**config.mk**
```make
export PLATFORM = asap7
export DESIGN_NAME = fetch_stage
export DESIGN_NICKNAME = d
export VERILOG_FILES = /design/src/rtl/fetch_stage.sv
export SDC_FILE = /design/constraint.sdc
export NUM_CORES = 1
export LEC_CHECK = 0
export ABC_AREA = 1
export BUFFER_PORTS_ARGS = -buffer_cell BUFx2_ASAP7_75t_R
export CORE_ASPECT_RATIO = 0.6
export CORE_MARGIN = 0.75
export CORE_UTILIZATION = 62
export CORNER = BC
export CTS_CLUSTER_SIZE = 28
export DETAILED_ROUTE_END_ITERATION = 8
export GPL_TIMING_DRIVEN = 1
export PLACE_DENSITY = 0.95
export SYNTH_ARGS = -nofsm -noshare
export SYNTH_HDL_FRONTEND = slang
export SYNTH_SLANG_ARGS = --single-unit
```
**constraint.sdc**
```tcl
# times in ps, capacitances in fF
create_clock -name clk_i -period 690 [get_ports clk_i]
set_clock_uncertainty 15 [all_clocks]
set_input_delay 138 -clock clk_i [delete_from_list [all_inputs] [get_ports clk_i]]
set_output_delay 138 -clock clk_i [all_outputs]
set_load 3 [all_outputs]
```
**src/rtl/fetch_stage.sv**
```systemverilog
// fetch_stage: owns the PC, drives instruction-memory requests and holds the IF/ID register.
// Tolerates multi-cycle memory latency, load-use stalls and taken-branch flushes.
module fetch_stage #(
    parameter logic [31:0] RESET_PC  = 32'h0000_0000,
    parameter logic [31:0] NOP_INSTR = 32'h0000_0013
) (
    input  logic        clk_i,
    input  logic        rst_i,
    input  logic        stall_i,
    input  logic        flush_i,
    input  logic [31:0] branch_target_i,
    output logic        imem_req_o,
    output logic [31:0] imem_addr_o,
    input  logic [31:0] imem_rdata_i,
    input  logic        imem_valid_i,
    output logic [31:0] instr_o,
    output logic [31:0] pc_o,
    output logic [31:0] pc_plus4_o,
    output logic        inhibit_control_o
);

    typedef enum logic [1:0] {
        FETCH   = 2'd0,
        HOLD    = 2'd1,
        DISCARD = 2'd2
    } state_t;

    typedef struct packed {
        logic        valid;
        logic [31:0] instr;
        logic [31:0] pc;
    } if_id_t;

    localparam if_id_t BUBBLE = {1'b0, NOP_INSTR, 32'h0};

    state_t      state_q, state_d;
    logic [31:0] pc_q, pc_d;
    logic [31:0] pend_q, pend_d;
    if_id_t      ifid_q, ifid_d;
    logic [31:0] skid_instr_q, skid_instr_d;
    logic [31:0] skid_pc_q, skid_pc_d;

    // Request is idle while a fetched word waits in the skid register.
    always_comb begin
        imem_req_o  = !rst_i && (state_q != HOLD);
        imem_addr_o = (state_q == DISCARD) ? pend_q : pc_q;
    end

    assign instr_o           = ifid_q.instr;
    assign pc_o              = ifid_q.pc;
    assign pc_plus4_o        = ifid_q.pc + 32'd4;
    assign inhibit_control_o = !ifid_q.valid;

    // Next state, PC and IF/ID selection; a flush outranks a stall.
    always_comb begin
        state_d      = state_q;
        pc_d         = pc_q;
        pend_d       = pend_q;
        ifid_d       = ifid_q;
        skid_instr_d = skid_instr_q;
        skid_pc_d    = skid_pc_q;
        if (flush_i) begin
            ifid_d       = BUBBLE;
            skid_instr_d = '0;
            skid_pc_d    = '0;
            pc_d         = branch_target_i & ~32'd3;
            unique case (state_q)
                FETCH: begin
                    if (!imem_valid_i) begin
                        state_d = DISCARD;
                        pend_d  = pc_q;
                    end
                end
                HOLD: state_d = FETCH;
                DISCARD: begin
                    // A response landing now is the one being
                    // waited for; waiting longer would deadlock.
                    if (imem_valid_i) state_d = FETCH;
                end
                default: state_d = FETCH;
            endcase
        end else begin
            unique case (state_q)
                FETCH: begin
                    if (imem_valid_i) begin
                        if (stall_i) begin
                            skid_instr_d = imem_rdata_i;
                            skid_pc_d    = pc_q;
                            state_d      = HOLD;
                        end else begin
                            ifid_d = {1'b1, imem_rdata_i, pc_q};
                            pc_d   = pc_q + 32'd4;
                        end
                    end else if (!stall_i) begin
                        ifid_d = BUBBLE;
                    end
                end
                HOLD: begin
                    if (!stall_i) begin
                        ifid_d  = {1'b1, skid_instr_q, skid_pc_q};
                        pc_d    = pc_q + 32'd4;
                        state_d = FETCH;
                    end
                end
                DISCARD: begin
                    ifid_d = BUBBLE;
                    if (imem_valid_i) state_d = FETCH;
                end
                default: state_d = FETCH;
            endcase
        end
    end

    // State registers; reset also drops any in-flight response.
    always_ff @(posedge clk_i) begin
        if (rst_i) begin
            state_q      <= FETCH;
            pc_q         <= RESET_PC;
            pend_q       <= '0;
            ifid_q       <= BUBBLE;
            skid_instr_q <= '0;
            skid_pc_q    <= '0;
        end else begin
            state_q      <= state_d;
            pc_q         <= pc_d;
            pend_q       <= pend_d;
            ifid_q       <= ifid_d;
            skid_instr_q <= skid_instr_d;
            skid_pc_q    <= skid_pc_d;
        end
    end

endmodule

```
==> metrics, run 1 <==
Pwr Total=1.06 mW; first-pass GRT wire length=5200 um; Syn. warnings=1; final hold slack=27.8 ps; synthesized cell area=159 um2; peak fanout along the critical path=62; fmax=2130 MHz; post-DR vias/cell=7.79; vias in the first global route=10500; Num CTS Buffers=17; CTS tree=done; Hold Vio Cnt, Final=0; fin crit period=470 ps; largest net degree at the start of global routing=64; HP Class=reg -> reg; outcome=finished clean; prevailing post-synth register cell=DFFHQNx1; die area=309 um2; DRC errors left=0; Nets=1451; # port buffers=190; asr flop ratio synth=0%; Vias=11600; cell taking the most area after synthesis=DFFHQNx1; floorplan die height=13.9 um; Routed Antenna Nets=0; Slew Limit Fails=0; post-synthesis cell type count=33; final worst slack=220 ps; Post-CTS Resized=0; RSZ-0062 raised after global routing=false; critical path arrival=317 ps; Post-CTS Setup Bufs=0; Worst-Skew Late Latency=67 ps; clk root buf=BUFx4; Mean Syn Cell Area=0.121 um2; final setup violating endpoints=0; Die W=22.2 um; Post-CTS Hold Buffers=0; Final TNS setup=0 ps; average wire per cell in the routed design=2.26 um; Critical Path End Type=output pin; #FFs+latches synth=187; FP Rows=45; Top Ports=199; fin crit share=68.1%; Gate Count Post-Synth=1319; area growth from synthesis to layout=7.64%; clk slew on worst S/H paths=14 ps; Initial Utilization=63.4%; max_slew headroom=15.1%; post-DP HPWL=2400 um; Pre-antenna DRT Iters=4; gpl congestion=0.595; CTS max path bufs=2; Synth area leaders=DFFHQNx1 (34%), NAND2x1 (11%), NOR2x1 (6.7%); share of cells above drive strength 1=33.8%; share of the synthesized area in the top cell type=34.2%; Setup CP Type=reg -> out; CTS Sinks=187; CP Launch Type=flop; starting DRC count in detailed routing=282; ant diodes=0; CTS H-tree lvls=4; leak pwr=103 nW; All-Layer GR Usage=13.2%; worst-margin pin slew=272 ps; sequential cell area fraction in the yosys report=34.2%; WP data required=537 ps; Overflow after GRT=0; max_cap viols=0; Pwr Density=6160 nW/um2; Post-Route WL=3360 um; pre-CTS setup slack=211 ps; Core Footprint=251 um2; Peak VDD IR=3060 uV
[worst max-delay path, stage by stage (launching register included)]
cell and delay (ps):
DFFHQNx1 52, INVx2 14, NAND2x2 71, NOR2x1 22, AO21x1 21, BUFx2 18
[flip-flops by register name, summed over array words and instances, names as in the netlist]
register and flops:
pend_q 30, ifid_q 1, pc_o 30, skid_pc_q 30, skid_instr_q 32, state_q 2, pc_q 30, instr_o 32
[layout by cell type (no fill, tap or decap), drive strengths merged, types with 31 or more instances in the layout]
cell and n:
AND2 59, DFFHQN 187, INV 153, NAND2 202, BUF 221, AO21 79
OA21 62, OA211 67, AOI221 31, NOR2 130, AND3 57, AO221 31
AOI21 34
[final timing paths]
| check | startpoint | to | slack, ps | cells past startpoint |
|---|---|---|---|---|
| max | state_q[1]$_SDFFE_PP0P_ | imem_addr_o[30] | 220 | 5 |
| min | instr_o[24]$_SDFFE_PP0P_ | instr_o[24]$_SDFFE_PP0P_ | 28 | 1 |
| max reg2reg | state_q[1]$_SDFFE_PP0P_ | pc_o[29]$_SDFFE_PP0P_ | 303 | 7 |
| min reg2reg | instr_o[24]$_SDFFE_PP0P_ | instr_o[24]$_SDFFE_PP0P_ | 28 | 1 |
[where the power goes]
group          internal (mW)  total, mW  switching [mW]
clock                  0.244      0.408           0.164
combinational         0.0845      0.192           0.108
sequential             0.435      0.456          0.0213
total                  0.763       1.06           0.293
[cells in the mapped netlist, types with 8 or more instances]
cell type / number
XOR2x2: 27
BUFx3: 21
AND3x1: 57
NAND2x1: 193
AOI221x1: 31
AOI21x1: 34
AO21x1: 78
OA211x2: 67
BUFx2: 134
NOR2x2: 8
AO221x1: 31
AND2x2: 58
NOR2x1: 122
DFFHQNx1: 187
NAND2x2: 9
OA21x2: 62
OAI21x1: 20
INVx1: 141
[layout make-up]
type / instances / area (um2)
clock buffers: 25 / 5.73
clock inverters: 7 / 0.875
fillers: 1264 / 79.9
inverters: 147 / 6.52
multi-input cells: 827 / 86.4
flip-flops and latches: 187 / 54.5
well taps: 90 / 2.62
tie cells: 6 / 0.262
repair buffers: 196 / 14.5
[metrics by stage]
step / instances / instance area, um2 / util [%]
after detailed placement: 1453 / 165 / 65.6
after global placement: 1453 / 165 / 65.6
after global routing: 1485 / 171 / 68.2
after floorplan: 1324 / 159 / -
final: 1485 / 171 / 68.2
after CTS: 1485 / 171 / 68.2
[logic make-up (layout without fill, tap and decap cells)]
kind of cell	count (synthesis)	count (layout)	synth area share (%)
XOR/XNOR	27	27	2.72
other	1	6	0.0275
flip-flops	187	187	34.2
AO/OA/AOI/OAI	328	328	24.4
buffers and inverters	304	375	11.5
AND/OR/NAND/NOR	472	472	27.1
[layer usage]
| layer | share of wire [%] | global-route usage (%) | routed length (um) |
|---|---|---|---|
| M5 | 3.5 | 3.71 | 119 |
| M4 | 15 | 5.11 | 514 |
| M2 | 38 | 33.2 | 1290 |
| M3 | 43 | 23.1 | 1440 |
| M6 | 0.030 | 0 | 1 |
| M7 | 0 | 0 | 0 |
Power figures use the tool's default switching activity.
==> inputs of run 2 (changes only) <==
ABC_AREA = 0   (was 1)
CORE_UTILIZATION = 52   (was 62)
PLACE_DENSITY = 0.88   (was 0.95)
clock period = 420 ps   (was 690 ps; I/O delays follow)
==> run 2 against run 1 <==
Compared with the run above:
- utilization shrank 10 points
- first-iteration DRC count grew 75%
- non-clock buffer count grew 13
- routed wire length shrank 4.2%
- design area shrank 8.1%
- register-to-register slack lost 220 ps
- clock power grew 76%
- cell count shrank 9.3%
- sequential cell count is the same
- critical endpoint is now pc_plus4_o[22]
- die area grew 7.4%
==> metrics, run 2 <==
Top Ports=199 (unchanged); #FFs+latches synth=187 (unchanged); first-pass GRT wire length=5020 um (-3.6%); ant diodes=0 (unchanged); Finished Layout Cells=1347 (-9.3%); post-synthesis cell type count=37 (+12%); Pwr Density=11000 nW/um2 (+78%); die area=332 um2 (+7.4%); fmax=2530 MHz; Crit path max-delay family=simple AND/OR/NAND/NOR gates; Hold Vio Cnt, Final=0 (unchanged); critical path arrival=297 ps (-20 ps); WP data required=321 ps (-216 ps); Vias=11000 (-4.6%); max_slew headroom=43.0% (+28 points); WP buf/inv=1 (-1); Post-synth top cells=INVx1 (196), DFFHQNx1 (187), OA211x2 (156), BUFx2 (155), NAND2x1 (73); Num CTS Buffers=17 (unchanged); crit-path max cell delay=45 ps (-25 ps); area growth from synthesis to layout=9.17%; sequential cell area fraction in the yosys report=37.8% (+3.5 points); Core Footprint=273 um2 (+8.5%); Core Util, Final=57.8% (-10 points); final worst slack=24.3 ps (-196 ps); CTS tree=done; Post-Route WL=3220 um (-4.2%); prevailing post-synth register cell=DFFHQNx1; Final TNS setup=0 ps (unchanged); leak pwr=101 nW (-2.1%); Die W=23.0 um (+3.7%); pre-CTS setup slack=87.4 ps (-123 ps); HP Class=in -> reg; RSZ-0062 raised after global routing=false; floorplan die height=14.4 um (+3.5%); Pwr Total=1.73 mW (+64%); Setup CP Type=reg -> out; Nets=1309 (-9.8%); fin crit share=94.2%; final setup violating endpoints=0 (unchanged); gpl congestion=0.578 (-2.8%); clk slew on worst S/H paths=11 ps (-2 ps); Worst-Skew Late Latency=61 ps (-6 ps); post-DP HPWL=2260 um (-5.7%); crit path cell chain=OR5x2, OR3x1, OR3x2, OR4x1, XNOR2x1, BUFx2; clk root buf=BUFx8; Synth area leaders=DFFHQNx1 (38%), OA211x2 (13%), BUFx2 (7.8%); Initial Utilization=52.9% (-10 points); top-count cell post-synth=INVx1; largest net degree at the start of global routing=64 (unchanged); CTS max path bufs=2 (unchanged); Post-CTS Setup Bufs=0 (unchanged); peak fanout along the critical path=9 (-85%); Mean Syn Cell Area=0.123 um2 (+2.0%); most common cell after layout, fill and taps aside=INVx1; DRC errors left=0 (unchanged); average wire per cell in the routed design=2.39 um (+5.6%); share of the synthesized area in the top cell type=37.8% (+3.5 points); CP Launch Type=flop; FP Rows=47 (+4.4%); Post-CTS Hold Buffers=0 (unchanged); All-Layer GR Usage=11.7% (-1.5 points); Final Cell Area=158 um2 (-8.1%); Post-CTS Resized=0 (unchanged); register area=54.5 um2 (unchanged); post-DR vias/cell=8.20 (+5.2%); CTS Sinks=187 (unchanged); most frequent cells in the layout=INVx1 (196), BUFx2 (190), DFFHQNx1 (187), OA211x2 (156), NAND2x1 (73); area of the multi-input gates=68.7 um2 (-20%); worst-margin pin slew=183 ps (-89.1 ps); Gate Count Post-Synth=1172 (-11%); Syn. warnings=1 (unchanged); Routed Antenna Nets=0 (unchanged); share of cells above drive strength 1=43.6% (+9.8 points); vias in the first global route=9652 (-8.4%); Overflow after GRT=0 (unchanged); max_cap viols=0 (unchanged); CTS H-tree lvls=4 (unchanged); Critical Path End Type=output pin; # port buffers=190 (unchanged); fin crit period=396 ps; outcome=finished clean; cell taking the most area after synthesis=DFFHQNx1; fillers=1366 (+8.1%); Slew Limit Fails=0 (unchanged); synthesized cell area=144 um2 (-9.3%); asr flop ratio synth=0% (unchanged); Pre-antenna DRT Iters=4 (unchanged); final hold slack=23.0 ps (-4.74 ps); CP max stage cell=DFFHQNx1; Peak VDD IR=5540 uV (+81%); Placed Area=150 um2 (-8.8%); starting DRC count in detailed routing=493 (+75%); DP Cell Count=1315 (-9.5%)
[run 2: routing by layer]
metal,track usage [%],vias to the layer above,routed length (um)
M1,-,4095,-
M2,30.7,5824,1280
M3,19.1,999,1310
M4,5.63,127,543
M5,2.27,2,88
M6,0,0,0
M7,0,-,0
[run 2: final timing paths]
path	start	to	slack [ps]	cells after the start
hold reg to reg	instr_o[1]$_SDFFE_PP1P_	instr_o[1]$_SDFFE_PP1P_	33	2
setup / recovery	pc_o[3]$_SDFFE_PP0P_	pc_plus4_o[22]	24	6
hold / removal	branch_target_i[21]	pc_q[21]$_SDFFE_PP0P_	23	3
setup reg to reg	state_q[0]$_SDFFE_PP0P_	instr_o[16]$_SDFFE_PP0P_	79	7
[run 2: cell type report]
| class | count | area share (%) |
|---|---|---|
| inverter | 196 | 5.44 |
| clock inverter | 8 | 0.694 |
| clock buffer | 24 | 3.89 |
| sequential | 187 | 34.6 |
| tap | 94 | 1.74 |
| timing repair buffer | 209 | 9.88 |
| multi-input combinational | 623 | 43.6 |
| tie | 6 | 0.167 |
[run 2: cells by family after synthesis]
kind of cell    synth area share [%]
xor+xnor                        3.07
compound gates                  27.5
other cells                   0.0303
simple gates                    16.9
flops                           37.8
buf+inv                         14.7
[run 2: where the power goes]
| part | switching [mW] | total (mW) | internal, mW |
|---|---|---|---|
| sequential | 0.0246 | 0.738 | 0.713 |
| combinational | 0.146 | 0.273 | 0.127 |
| clock | 0.302 | 0.720 | 0.419 |
[run 2: worst min-delay path, stage by stage]
cell	delay, ps
BUFx2	11
NAND2x1	7
AOI21x1	7
==> inputs of run 3 (changes only) <==
CORE_UTILIZATION = 30   (was 52)
PLACE_DENSITY = 0.61   (was 0.88)
==> run 3 against run 2 <==
Compared with the run above:
- routed wire length rose by 14%
- die area increased by 66%
- non-clock buffer count unchanged
- clock power increased by 14%
- clock-buffer cell count rose by 1
- via count down 1.2%
- combinational power about the same
- largest power group is now the clock network
==> metrics, run 3 (synthesis results as in run 2) <==
Post-Route WL=3680 um (+14%); CP Launch Type=flop; Worst-Skew Late Latency=61 ps (about the same); floorplan die height=18.5 um (+28%); Critical Path Start=pc_o[2]$_SDFFE_PP0P_; Setup CP Type=reg -> out; routed length on M3=1560 um (+19%); post-DP HPWL=2620 um (+16%); routed length on M4=362 um (-33%); # port buffers=190 (unchanged); Overflow after GRT=0 (unchanged); first-pass GRT wire length=5510 um (+9.7%); fmax=2530 MHz (about the same); worst-margin pin slew=186 ps (+3.92 ps); final setup violating endpoints=0 (unchanged); die area=551 um2 (+66%); vias in the first global route=9752 (+1.0%); average wire per cell in the routed design=2.61 um (+9.2%); max_cap viols=0 (unchanged); post-DR vias/cell=7.75 (-5.6%); CTS Sinks=187 (unchanged); max_slew headroom=41.7% (-1.2 points); most common cell after layout, fill and taps aside=INVx1; clk slew on worst S/H paths=13 ps (+2 ps); peak fanout along the critical path=5 (-4); CTS H-tree lvls=4 (unchanged); worst reg2reg path depth=6 (-1); HP Class=in -> reg; share of cells above drive strength 1=43.7% (+0.080 points); Pwr Density=11400 nW/um2 (+4.1%); DR top layer=M5; Die W=29.8 um (+30%); Core Footprint=474 um2 (+74%); All-Layer GR Usage=7.97% (-3.7 points); Num CTS Buffers=17 (unchanged); fillers=2246 (+64%); starting DRC count in detailed routing=364 (-26%); reg-to-reg setup timing slack=134 ps (+55 ps); leak pwr=102 nW (+1.5%); CTS tree=done; fin crit share=94.2% (about the same); CP endpoint=pc_plus4_o[22]; Top Ports=199 (unchanged); Core Util, Final=33.9% (-24 points); critical path arrival=297 ps (about the same); Pre-antenna DRT Iters=4 (unchanged); RSZ-0062 raised after global routing=false; largest net degree at the start of global routing=44 (-31%); WL M2=1650 um (+28%); DRC errors left=0 (unchanged); Hold Vio Cnt, Final=0 (unchanged); Vias=10900 (-1.2%); area growth from synthesis to layout=11.3%; ant diodes=0 (unchanged); Critical Path End Type=output pin; r2r startpoint=state_q[1]$_SDFFE_PP0P_; most frequent cells in the layout=INVx1 (196), BUFx2 (191), DFFHQNx1 (187), OA211x2 (156), NAND2x1 (73); gpl congestion=0.551 (-4.6%); FP Rows=62 (+32%); Final TNS setup=0 ps (unchanged); Nets=1309 (unchanged); Slew Limit Fails=0 (unchanged); Routed Antenna Nets=0 (unchanged); Initial Utilization=30.5% (-22 points); fin crit period=396 ps (+0.120 ps); Critical R2R Capture=pc_o[2]$_SDFFE_PP0P_; Post-CTS Resized=0 (unchanged); WP data required=321 ps (about the same); outcome=finished clean; CTS max path bufs=2 (unchanged); Post-CTS Setup Bufs=0 (unchanged); Post-CTS Hold Buffers=0 (unchanged); clk root buf=BUFx8; Peak VDD IR=4440 uV (-20%)
## run 3: cell count changes in the layout (fill, tap and decap cells not counted)
cell / change
BUFx6f: +2
AND4x1: -1
AND4x2: +1
BUFx24: +3
BUFx4f: -5
INVx8: -1
INVx5: -4
INVx6: +2
BUFx12: +2
BUFx3: -2
BUFx2: +1
INVx3: +2
## run 3: layer usage
layer,track usage (%),up-vias
M7,0,-
M1,-,4097
M5,1.65,0
M6,0,0
M2,20.4,5969
M4,2.90,141
M3,14.1,706
## run 3: how the worst min path moves through the flow
| stage | cells past startpoint | end | slack, ps | startpoint |
|---|---|---|---|---|
| CTS | 3 | pc_q[4]$_SDFFE_PP0P_ | 18 | branch_target_i[4] |
| floorplan | 2 | instr_o[0]$_SDFFE_PP1P_ | 32 | instr_o[0]$_SDFFE_PP1P_ |
| global placement | 2 | instr_o[4]$_SDFFE_PP1P_ | 33 | instr_o[4]$_SDFFE_PP1P_ |
| finish | 3 | pc_q[21]$_SDFFE_PP0P_ | 21 | branch_target_i[21] |
| detailed placement | 2 | instr_o[1]$_SDFFE_PP1P_ | 33 | instr_o[1]$_SDFFE_PP1P_ |
| global route | 3 | pc_q[4]$_SDFFE_PP0P_ | 17 | branch_target_i[4] |
## run 3: per-stage QoR
step / cells / instance area (um2) / hold WS, ps / worst slack, ps / total power, mW
final: 1409 / 161 / 20.6 / 24.2 / 1.84
after floorplan: 1177 / 145 / 31.5 / 103 / 0.977
after CTS: 1409 / 161 / 18.0 / 17.6 / 1.85
after detailed placement: 1377 / 152 / 33.1 / 86.3 / 1.03
after global placement: 1377 / 152 / 33.1 / 86.7 / 1.03
after global routing: 1409 / 161 / 17.3 / 13.0 / 1.88
## run 3: layout make-up
| cell class | instances | area, um2 | share of cell area [%] |
|---|---|---|---|
| tie | 6 | 0.262 | 0.163 |
| tap | 156 | 4.55 | 2.83 |
| clock buffer | 25 | 7.39 | 4.60 |
| multi-input combinational | 623 | 68.7 | 42.8 |
| timing repair buffer | 209 | 15.7 | 9.77 |
| inverter | 196 | 8.57 | 5.34 |
| clock inverter | 7 | 0.919 | 0.572 |
| sequential | 187 | 54.5 | 33.9 |
## run 3: power by group
part	internal, mW	switching [mW]
clock	0.517	0.308
combinational	0.127	0.148
sequential	0.713	0.0244
## run 3: critical path: stages (launching register included)
cell,delay (ps)
DFFHQNx1,46
OR5x2,45
OR3x1,37
OR3x2,36
OR4x1,32
XNOR2x1,16
BUFx2,17
